**config.mk**
```make
export PLATFORM = ihp-sg13g2
export DESIGN_NAME = xor_gate
export DESIGN_NICKNAME = d
export VERILOG_FILES = /design/src/rtl/xor_gate.sv
export SDC_FILE = /design/constraint.sdc
export NUM_CORES = 1
export LEC_CHECK = 0
export ABC_CLOCK_PERIOD_IN_PS = 1780
export BUFFER_PORTS_ARGS = -buffer_cell sg13g2_buf_2
export CAP_MARGIN = 30
export CELL_PAD_IN_SITES_DETAIL_PLACEMENT = 0
export CELL_PAD_IN_SITES_GLOBAL_PLACEMENT = 1
export CORE_MARGIN = 35
export CORE_UTILIZATION = 30
export CTS_CLUSTER_DIAMETER = 50
export DETAILED_ROUTE_END_ITERATION = 12
export GPL_TIMING_DRIVEN = 0
export PLACE_DENSITY_LB_ADDON = 0.08
export SLEW_MARGIN = 20
export SYNTH_ARGS = -nofsm -noshare
export SYNTH_HDL_FRONTEND = slang
export SYNTH_SLANG_ARGS = --single-unit
```
**constraint.sdc**
```tcl
create_clock -name clk -period 1.78 [get_ports clk]
set_clock_uncertainty 0.2 [all_clocks]
set_input_delay 0.267 -clock clk [delete_from_list [all_inputs] [get_ports clk]]
set_output_delay 0.267 -clock clk [all_outputs]
set_load 0.005 [all_outputs]
```
**src/rtl/xor_gate.sv**
```systemverilog
// Registered XOR with a single-entry valid/ready stage and an accepted-pair counter.
// Optional registered parity of the result when XOR_GATE_PARITY_EN is defined.
module xor_gate #(
    parameter int WIDTH = 1,
    parameter int CNT_W = 16
) (
    input  logic             clk,
    input  logic             rst_n,
    input  logic [WIDTH-1:0] in0,
    input  logic [WIDTH-1:0] in1,
    input  logic             in_valid,
    output logic             in_ready,
    output logic [WIDTH-1:0] out,
    output logic             out_valid,
    input  logic             out_ready,
    output logic             out_parity,
    output logic [CNT_W-1:0] xfer_cnt
);

    logic in_xfer;
    logic out_xfer;

    // One entry only: a new pair is taken when the slot is empty or being drained.
    assign in_ready = !out_valid || out_ready;
    assign in_xfer  = in_valid && in_ready;
    assign out_xfer = out_valid && out_ready;

    always_ff @(posedge clk or negedge rst_n) begin
        if (!rst_n) begin
            out       <= '0;
            out_valid <= 1'b0;
        end else if (in_xfer) begin
            out       <= in0 ^ in1;
            out_valid <= 1'b1;
        end else if (out_xfer) begin
            out_valid <= 1'b0;
        end
    end

    always_ff @(posedge clk or negedge rst_n) begin
        if (!rst_n) begin
            xfer_cnt <= '0;
        end else if (in_xfer) begin
            xfer_cnt <= xfer_cnt + CNT_W'(1);
        end
    end

`ifdef XOR_GATE_PARITY_EN
    // Parity is computed from the operands so it lands in the same cycle as out.
    always_ff @(posedge clk or negedge rst_n) begin
        if (!rst_n) begin
            out_parity <= 1'b0;
        end else if (in_xfer) begin
            out_parity <= ^(in0 ^ in1);
        end
    end
`else
    assign out_parity = 1'b0;
`endif

endmodule

```
After elaboration in Yosys (flattened, before gate mapping)
Cells that the tools add are included.

word-level totals
  bits in latches = 0
  RAM bits = 0
  word-level logic and storage cells = 12
  bits in registers = 18
  memories kept = 0
  output and inout bits = 20
  ROM bits = 0

cells by class
  mux-type cells = 2
  reduce and logical (&&, ||, !) cells = 5
  order comparisons = 0
  $mul = 0
  add/subtract/negate cells = 1
  shift operators = 0
  div/mod/pow operators = 0
  bitwise gates (word level) = 1
  equal/unequal tests = 0

operators by type and width
  cell                                            number
  adder 16 x 1 -> 16 bit (second input constant)  1
  logical AND 1 bit                               2
  two-way mux 1 bit                               2
  nonzero test 2 bit                              1
  zero test 1 bit                                 1
  logical OR 1 bit                                1
  XOR 1 bit                                       1

Logic depth before layout (Yosys ltp)
Gate-level depths: netlist (run 1).

  depth in word-level cells = 4
  depth in mapped cells = 5

Worst setup path after synthesis (run 1)
No wires, ideal clock.

  path type = register to register
  start = register xfer_cnt[0]
  end = register xfer_cnt[15]
  path buffers = 0
  slack = 500 ps
  required time = 1458 ps
  setup time = 122 ps
  arrival time = 957 ps
  cell stages (with the launch flop) = 5
  cells stage by stage = dfrbpq_1 -> nand4_1 -> nor4_2 -> nand4_1 -> xnor2_1

on the way
  word-level cells in the longest chain between the ends = 1

RTL lines
  what                    RTL line  source
  start, declared         17        output logic [CNT_W-1:0] xfer_cnt
  start signal, assigned  44        xfer_cnt <= xfer_cnt + CNT_W'(1);
  adder 16 x 1 -> 16 bit  44

Every way passes these cells.
A chain may end at the register's enable or synchronous reset.

Worst setup path in the final report (run 1)
  start = register xfer_cnt[0]
  end = register xfer_cnt[12]

The elaborated chain is that of the path after synthesis.

==> flow_metrics.tcl, run 1 <==
set metrics [dict create \
    outcome "completed" \
    die_w_um 139 \
    via_per_inst 5.29 \
    synth.area.mux_share_pct 0 \
    tap_cells 0 \
    layout_setup_ws_ns 0.349 \
    synth-seq-cells 18 \
    drive_above_1_share_pct 30.3 \
    grt_util_all_layers_pct 2.05 \
    synth-compound-area-share_pct 0.644 \
    fin_crit_ns 1.43 \
    ys_top_cells_by_area "dfrbpq_1 (63%), xnor2_1 (15%), nand3_1 (3.9%)" \
    drv_fanout 0 \
    fmax_mhz 699 \
    antenna_found_initial 0 \
    cts_tree "done" \
    globalRouteOverflowTotal 0 \
    start_util_pct 32.1 \
    gp_congestion 0.500 \
    rsz0062_at_grt "false" \
    cp-start-kind "flop" \
    vias 524 \
    syn_inst 65 \
    synth_top_area_share_pct 62.6 \
    final_common_cell "buf_2" \
    synth_comb_area_leader "XOR/XNOR gates" \
    cts_resized 0 \
    fin_util_pct 38.9 \
    clock_path_buffers 2 \
    drt_iter0_drc 7 \
    nFillCells 277 \
    synth_area_mm2 0.00141 \
    dieArea_mm2 0.0192 \
    synthSimpleGateAreaFrac_pct 17.4 \
    p_total_w 0.000960 \
    area_delta_synth_final_pct 21.0 \
    core_mm2 0.00438 \
    diodes 0 \
    grt_pass1_wl_um 4050 \
    dpl.hpwl_um 2340 \
    r2r_cells 5 \
    timing.final.crit_share_pct 80.4 \
    grt_pass1_vias 586 \
    fin_area_mm2 0.00170 \
    routed_wl_um 2850 \
    seq_area_frac_synth_pct 62.6 \
    maxCapViolCount 0 \
    insertion_delay_ns 0.18 \
    num_rows 17 \
    postSynthAreaPerCell_um2 21.7 \
    io-pin-count 26 \
    htreeDepth 2 \
    yosys_warnings 1 \
    power_density_mw_per_mm2 563 \
    crit_type "reg -> reg" \
    cp.arrival_ns 1.31 \
    drcViolationCount 0 \
    fin_tns_setup_ns 0 \
    nets 105 \
    postCtsSetupBuffers 0 \
    worstPathMaxFanout 8 \
    synth_top_area_cell "dfrbpq_1" \
    hold_path.class "in -> reg" \
    setup_viol 0 \
    post-place-ws_ns 0.288 \
    hold_viol_final 0 \
    routedWlPerCell_um 28.8 \
    ir_drop_uv 2510 \
    tightest_slew_ns 0.226 \
    fp.dieH_um 139 \
    crit_required_ns 1.65 \
    cts_hold_buffers 0 \
    drtPass1Iterations 4 \
    cts.clk_slew.worst_paths_ns 0.06 \
    clkSinkCount 18 \
    io_buffers 24 \
    synth_nets 71 \
    total_leakage_power_nw 175 \
    grt_max_degree 9 \
    cts_buffers 5 \
    end_kind "flop" \
    ant_nets 0 \
    worst_slew_margin_rel_pct 91.0 \
    min_path_cells 2 \
    mostFrequentLayoutCells "buf_2 (29), dfrbpq_1 (18), xnor2_1 (15)" \
    synth_xor_area_share_pct 17.5 \
    ys_types 18 \
    placedInstanceArea_mm2 0.00165 \
    cts-root-buf "buf_2" \
    final_max_slew_viol_count 0 \
]
==> registers in the layout, indices dropped and copies added (netlist names) <==
register   flops
xfer_cnt      16
out_valid      1
out            1
==> cell usage after synthesis <==
| master | instances |
|---|---|
| nor2_1 | 1 |
| tielo | 1 |
| xor2_1 | 2 |
| dfrbpq_1 | 18 |
| o21ai_1 | 1 |
| xnor2_1 | 15 |
| nand2b_1 | 1 |
| nor3_1 | 1 |
| buf_1 | 1 |
| nand3_1 | 6 |
| and4_1 | 2 |
| nand2_1 | 7 |
| nor2b_1 | 1 |
| nor4_2 | 1 |
| and3_1 | 1 |
| and2_1 | 1 |
| inv_1 | 2 |
| nand4_1 | 3 |
==> per-layer routing <==
metal / vias to the layer above / global-route usage (%) / part of all wire [%] / wire (um)
Metal5: - / 0 / 0 / 0
Metal4: 0 / 0 / 0.42 / 12
Metal1: 295 / - / - / -
Metal2: 225 / 4.25 / 48 / 1370
Metal3: 4 / 3.94 / 51 / 1460
==> report_power, final <==
part	internal [W]	switching, W
clock	0.0000592	0.0000880
combinational	0.0000719	0.0000539
sequential	0.000638	0.0000481
==> worst max-delay path: stages, from the launching register on <==
cell,delay (ns)
dfrbpq_1,0.26
nand4_1,0.17
nor4_2,0.19
buf_1,0.21
nand4_1,0.17
xnor2_1,0.11
==> worst paths after layout <==
kind / start / end / slack (ns)
worst max-delay path: xfer_cnt[0]$_DFFE_PN0P_ / xfer_cnt[12]$_DFFE_PN0P_ / 0.35
worst min-delay path: in_valid / out_valid$_DFFE_PN0P_ / 0.06
worst max register to register: xfer_cnt[0]$_DFFE_PN0P_ / xfer_cnt[12]$_DFFE_PN0P_ / 0.35
worst min register to register: xfer_cnt[15]$_DFFE_PN0P_ / xfer_cnt[15]$_DFFE_PN0P_ / 0.09
max in group asynchronous: rst_n / xfer_cnt[4]$_DFFE_PN0P_ / 1.01
min in group asynchronous: rst_n / xfer_cnt[8]$_DFFE_PN0P_ / 0.08
==> kinds of logic (layout without fill, tap and decap cells) <==
group                     count (synthesis)  after routing
AOI/OAI and AO/OA                         1              1
xor gates and xnor gates                 17             17
buffers and inverters                     3             37
and+or+nand+nor                          25             25
other                                     1              1
DFF                                      18             18
==> stage by stage <==
step	std cells	hold WS, ns
global route	99	0.0394
finish	99	0.0591
CTS	99	0.0515
floorplan	65	0.0680
global placement	89	0.0708
detailed placement	92	0.0765
==> area by class of cell <==
class,instances,area [um2],share of cell area [%]
Tie cell,1,7.26,0.426
Timing Repair Buffer,27,240,14.1
Buffer,1,7.26,0.426
Multi-Input combinational cell,43,501,29.4
Inverter,2,10.9,0.639
Clock buffer,5,45.4,2.66
Sequential cell,18,882,51.8
Clock inverter,2,10.9,0.639
Power figures use the tool's default switching activity.
==> inputs of run 2 (changes only) <==
ABC_AREA = 1   (was unset)
ABC_CLOCK_PERIOD_IN_PS = 1300   (was 1780)
clock period = 1.3 ns   (was 1.78 ns; I/O delays follow)
==> run 2 against run 1 <==
Against the previous run:
- wire length rose by 2.0%
- global-route usage rose by 0.13 points
- critical path type unchanged
- non-clock buffer count rose by 13
- largest power group unchanged
- the flow now finishes with violations (setup timing)
- largest cell class unchanged
- synthesized area fell by 1.2%
- sequential power rose by 37%
==> flow_metrics.tcl, run 2 <==
set metrics [dict create \
    outcome "finished, violations left" \
    violations "setup timing" \
    grt_util_all_layers_pct 2.18 \
    rsz0062_at_grt "true" \
    holdWs_ns 0.0185 \
    final_common_cell "buf_2" \
    worst_slew_margin_rel_pct 90.8 \
    cts-root-buf "buf_2" \
    vias 558 \
    num_rows 17 \
    tightest_slew_ns 0.230 \
    io_buffers 24 \
    io-pin-count 26 \
    layout_setup_ws_ns -0.192 \
    synth_nets 75 \
    fin_tns_setup_ns -0.836 \
    drv_fanout 0 \
    area_delta_synth_final_pct 30.6 \
    gp_congestion 0.492 \
    dieArea_mm2 0.0191 \
    routedWlPerCell_um 24.8 \
    drtPass1Iterations 2 \
    power_density_mw_per_mm2 772 \
    yosys_warnings 1 \
    cp_slowest_cell "dfrbpq_2" \
    core_mm2 0.00435 \
    p_total_w 0.00140 \
    ys_top_cells_by_area "dfrbpq_1 (63%), xnor2_1 (8.3%), xor2_1 (4.2%)" \
    cts.clk_slew.worst_paths_ns 0.06 \
    drive_above_1_share_pct 35.9 \
    final_max_slew_viol_count 0 \
    start_util_pct 32.0 \
    cp-start-kind "flop" \
    cp.arrival_ns 1.36 \
    maxCapViolCount 0 \
    wl_metal4_um 0 \
    htreeDepth 2 \
    grt_pass1_vias 632 \
    grt_max_degree 9 \
    cts_resized 0 \
    mostFrequentLayoutCells "buf_2 (30), buf_1 (16), dfrbpq_1 (14)" \
    crit_path_max_incr_delay_ns 0.20 \
    ys_types 17 \
    wl_metal3_um 1410 \
    timing.final.crit_share_pct 115 \
    fp.dieH_um 138 \
    setup_viol 5 \
    synth_top_area_cell "dfrbpq_1" \
    synthTopCellsByCount "dfrbpq_1 (18), xnor2_1 (8), nand2_1 (7), inv_1 (6), nor2b_1 (6)" \
    cts_buffers 5 \
    hold_viol_final 0 \
    synth_top_area_share_pct 63.4 \
    routed_wl_um 2910 \
    top_regs "xfer_cnt (16), out (1), out_valid (1)" \
    hold_path.class "in -> reg" \
    end_kind "flop" \
    antenna_found_initial 0 \
    crit_chain "nand2_2 -> nor2_2 -> nand4_1 -> nor3_2 -> nand3_1 -> nor3_2 -> buf_1 -> nand2_2 -> xnor2_1" \
    crit_type "reg -> reg" \
    drt_iter0_drc 12 \
    tap_cells 0 \
    synth_area_mm2 0.00139 \
    synth-seq-cells 18 \
    postSynthAreaPerCell_um2 20.2 \
    synthFlopType "dfrbpq_1" \
    die_w_um 138 \
    drcViolationCount 0 \
    grt_pass1_wl_um 4330 \
    ir_drop_uv 1780 \
    crit_required_ns 1.17 \
    metal2_length_um 1500 \
    seq_area_frac_synth_pct 63.4 \
    dpl.hpwl_um 2290 \
    r2r_setup_slack_ns -0.19 \
    diodes 0 \
    largest_register "xfer_cnt" \
    worstPathMaxFanout 4 \
    fmax_mhz 670 \
    clock_path_buffers 2 \
    cts_tree "done" \
    nets 122 \
    insertion_delay_ns 0.19 \
    ant_nets 0 \
    via_per_inst 4.77 \
    syn_inst 69 \
    synthMostInstantiatedCell "dfrbpq_1" \
    total_leakage_power_nw 164 \
    fin_crit_ns 1.49 \
    largest_register_ffs 16 \
    clkSinkCount 18 \
    globalRouteOverflowTotal 0 \
]
## run 2: final timing paths
| path | from | end | cells after the start |
|---|---|---|---|
| worst max-delay path | xfer_cnt[3]$_DFFE_PN0P_ | xfer_cnt[13]$_DFFE_PN0P_ | 9 |
| worst min-delay path | in1 | out$_DFFE_PN0P_ | 3 |
| worst max register to register | xfer_cnt[3]$_DFFE_PN0P_ | xfer_cnt[13]$_DFFE_PN0P_ | 9 |
| worst min register to register | xfer_cnt[15]$_DFFE_PN0P_ | xfer_cnt[15]$_DFFE_PN0P_ | 1 |
| max in group asynchronous | rst_n | xfer_cnt[2]$_DFFE_PN0P_ | 3 |
| min in group asynchronous | rst_n | xfer_cnt[3]$_DFFE_PN0P_ | 2 |
## run 2: timing repair
action | CTS | global route
hold buffers | 0 | 1
hold endpoints to repair | 0 | 2
setup endpoints to repair | 7 | 7
pin swaps | 5 | 6
setup buffers | 11 | 2
## run 2: metrics by stage
step           util [%]  instance area, um2  instances  setup slack, ns
5_1_grt            41.8                1820        117           -0.308
4_1_cts            41.1                1790        114           -0.263
2_1_floorplan         -                1410         69           -0.171
3_3_place_gp       37.4                1630         93           -0.384
3_5_place_dp       37.8                1640         95           -0.439
6_report           41.8                1820        117           -0.192
## run 2: metal layers
metal   track usage (%)  vias to the layer above  part of all wire, %
Metal1                -                      325                    -
Metal2             4.82                      233                   52
Metal3             3.96                        0                   48
Metal4                0                        0                    0
Metal5                0                        -                    0
## run 2: kinds of logic after synthesis
| group | Yosys count | synth area share (%) |
|---|---|---|
| XOR/XNOR | 12 | 12.5 |
| AO/OA/AOI/OAI | 6 | 3.91 |
| flip-flops | 18 | 63.4 |
| other | 1 | 0.522 |
| AND/OR/NAND/NOR | 25 | 16.8 |
| buffers and inverters | 7 | 2.87 |
## run 2: cell type report
type	count	area (um2)
clock inverter	2	10.9
buffer	1	7.26
timing repair buffer	40	345
clock buffer	6	52.6
inverter	6	32.7
sequential	18	889
fill	289	2530
tie	1	7.26
multi-input combinational	43	474
## run 2: critical path, delay by kind of cell (launching register included)
family | cells | cell delay (ns)
buf+inv | 1 | 0.11
flops | 1 | 0.20
xor+xnor | 1 | 0.09
simple gates | 7 | 0.77
## run 2: where the power goes
group          switching, W  internal (W)
clock network      0.000121     0.0000896
registers         0.0000493      0.000888
logic              0.000111      0.000144
total              0.000282       0.00112
==> inputs of run 3 (changes only) <==
--- a/config.mk
+++ b/config.mk
@@ -7,5 +7,5 @@
 export LEC_CHECK = 0
 export ABC_AREA = 1
-export ABC_CLOCK_PERIOD_IN_PS = 1300
+export ABC_CLOCK_PERIOD_IN_PS = 1200
 export BUFFER_PORTS_ARGS = -buffer_cell sg13g2_buf_2
 export CAP_MARGIN = 30
==> constraint.sdc (replaced) <==
create_clock -name clk -period 1.2 [get_ports clk]
set_clock_uncertainty 0.2 [all_clocks]
set_input_delay 0.18 -clock clk [delete_from_list [all_inputs] [get_ports clk]]
set_output_delay 0.18 -clock clk [all_outputs]
set_load 0.1 [all_outputs]
==> run 3 against run 2 <==
Against the previous run:
- count of clock-buffer cells in the layout decreased by 1
- maximum frequency increased by 3.0%
- utilization increased by 2.5 points
- worst hold slack got worse by 0.0022 ns
- clock power increased by 7%
- sequential power increased by 9%
- via count increased by 8.4%
- critical path type unchanged
- non-clock buffer count increased by 11
- combinational power increased to 2.7 times the previous value
- wire length increased by 10%
- power increased by 37%
- the run still ends with setup timing unresolved
==> flow_metrics.tcl, run 3 (same netlist as run 2, synthesis figures left out) <==
set metrics [dict create \
    cp.arrival_ns 1.33 \
    area_delta_synth_final_pct 38.6 \
    grt_max_degree 9 \
    largest_register_ffs 16 \
    fin_crit_ns 1.45 \
    grt_pass1_wl_um 4570 \
    io_buffers 24 \
    tightest_slew_ns 0.244 \
    gp_congestion 0.517 \
    hold_viol_final 0 \
    end_kind "flop" \
    cts.clk_slew.worst_paths_ns 0.06 \
    drtPass1Iterations 4 \
    nFillCells 284 \
    ir_drop_uv 10500 \
    cts_buffers 5 \
    num_rows 17 \
    drv_fanout 0 \
    top_regs "xfer_cnt (16), out (1), out_valid (1)" \
    violations "setup timing" \
    clkSinkCount 18 \
    cts_tree "done" \
    power_density_mw_per_mm2 1000 \
    crit_type "reg -> reg" \
    start_util_pct 32.0 \
    ant_nets 0 \
    fp.dieH_um 138 \
    dpl.hpwl_um 2330 \
    placedInstanceArea_mm2 0.00163 \
    fmax_mhz 691 \
    final_common_cell "buf_2" \
    largest_register "xfer_cnt" \
    clock_path_buffers 2 \
    hold_path.class "in -> reg" \
    grt_util_all_layers_pct 2.34 \
    final_max_slew_viol_count 0 \
    htreeDepth 2 \
    io-pin-count 26 \
    crit_required_ns 1.08 \
    drcViolationCount 0 \
    routedWlPerCell_um 25.2 \
    drt_iter0_drc 21 \
    dieArea_mm2 0.0191 \
    cp-start-kind "flop" \
    core_mm2 0.00435 \
    antenna_found_initial 0 \
    worst_slew_margin_rel_pct 90.3 \
    fin_area_mm2 0.00193 \
    cts-root-buf "buf_2" \
    grt_pass1_vias 667 \
    total_leakage_power_nw 158 \
    die_w_um 138 \
    outcome "finished, violations left" \
    vias 605 \
    nets 133 \
    routed_wl_um 3200 \
    rsz0062_at_grt "true" \
    insertion_delay_ns 0.19 \
    globalRouteOverflowTotal 0 \
    drive_above_1_share_pct 36.2 \
    worstPathMaxFanout 5 \
    via_per_inst 4.76 \
    timing.final.crit_share_pct 121 \
    setup_viol 8 \
    mostFrequentLayoutCells "buf_2 (31), buf_1 (23), dfrbpq_1 (13)" \
    tap_cells 0 \
    post-place-ws_ns -0.551 \
    layout_setup_ws_ns -0.248 \
    maxCapViolCount 0 \
    diodes 0 \
]
[run 3: changes by cell type in the layout (fill, tap and decap cells not counted), sizes merged]
cell,previous run,this run
buf,46,56
[run 3: metrics by stage]
stage | std cells | utilization (%) | total power (W) | hold WS, ns | setup TNS (ns)
3_5_place_dp | 96 | 37.5 | 0.00167 | 0.0719 | -2.92
3_3_place_gp | 93 | 37.0 | 0.00166 | 0.0686 | -2.90
2_1_floorplan | 69 | - | 0.00153 | 0.0770 | -9.38
5_1_grt | 127 | 44.3 | 0.00202 | 0.00822 | -2.43
6_report | 127 | 44.3 | 0.00193 | 0.0163 | -1.51
4_1_cts | 121 | 42.6 | 0.00194 | 0.00154 | -1.74
[run 3: power by group]
part           internal, W  switching (W)
clock            0.0000878       0.000137
combinational     0.000166       0.000522
sequential        0.000962      0.0000536
[run 3: area by class of cell]
type,count,area [um2],area share (%)
clock buffer,5,45.4,2.35
tie,1,7.26,0.376
timing repair buffer,51,459,23.8
buffer,1,7.26,0.376
clock inverter,2,10.9,0.564
inverter,6,32.7,1.69
sequential,18,891,46.2
multi-input combinational,43,475,24.6
[run 3: what timing repair did]
item / CTS / global route
endpoints found under the hold margin: 0 / 1
pin swaps: 9 / 5
setup buffers: 19 / 6
gates resized for setup: 8 / 3
hold buffers: 0 / 1
endpoints found under the setup margin: 7 / 12
[run 3: worst paths after layout]
path                                               start                       end  slack (ns)  cells past startpoint
worst max-delay path             xfer_cnt[2]$_DFFE_PN0P_  xfer_cnt[15]$_DFFE_PN0P_       -0.25                      9
worst min-delay path                                 in0           out$_DFFE_PN0P_        0.02                      3
worst max register to register   xfer_cnt[2]$_DFFE_PN0P_  xfer_cnt[15]$_DFFE_PN0P_       -0.25                      9
worst min register to register  xfer_cnt[15]$_DFFE_PN0P_  xfer_cnt[15]$_DFFE_PN0P_        0.08                      1
max in group asynchronous                          rst_n  xfer_cnt[10]$_DFFE_PN0P_        0.39                      3
min in group asynchronous                          rst_n  xfer_cnt[15]$_DFFE_PN0P_        0.09                      2
[run 3: critical path, cell delays in order, from the launching register on]
cell	delay [ns]
dfrbpq_2	0.20
nand2_2	0.05
nor2_2	0.07
nand4_1	0.14
nor3_2	0.13
nand3_1	0.13
nor3_2	0.12
buf_8	0.11
nand3_1	0.09
xnor2_1	0.10
[run 3: metal layers]
layer   wire, um  track usage [%]  up-vias
Metal4         4                0        0
Metal5         0                0        -
Metal2      1580             5.00      258
Metal1         -                -      345
Metal3      1610             4.39        2
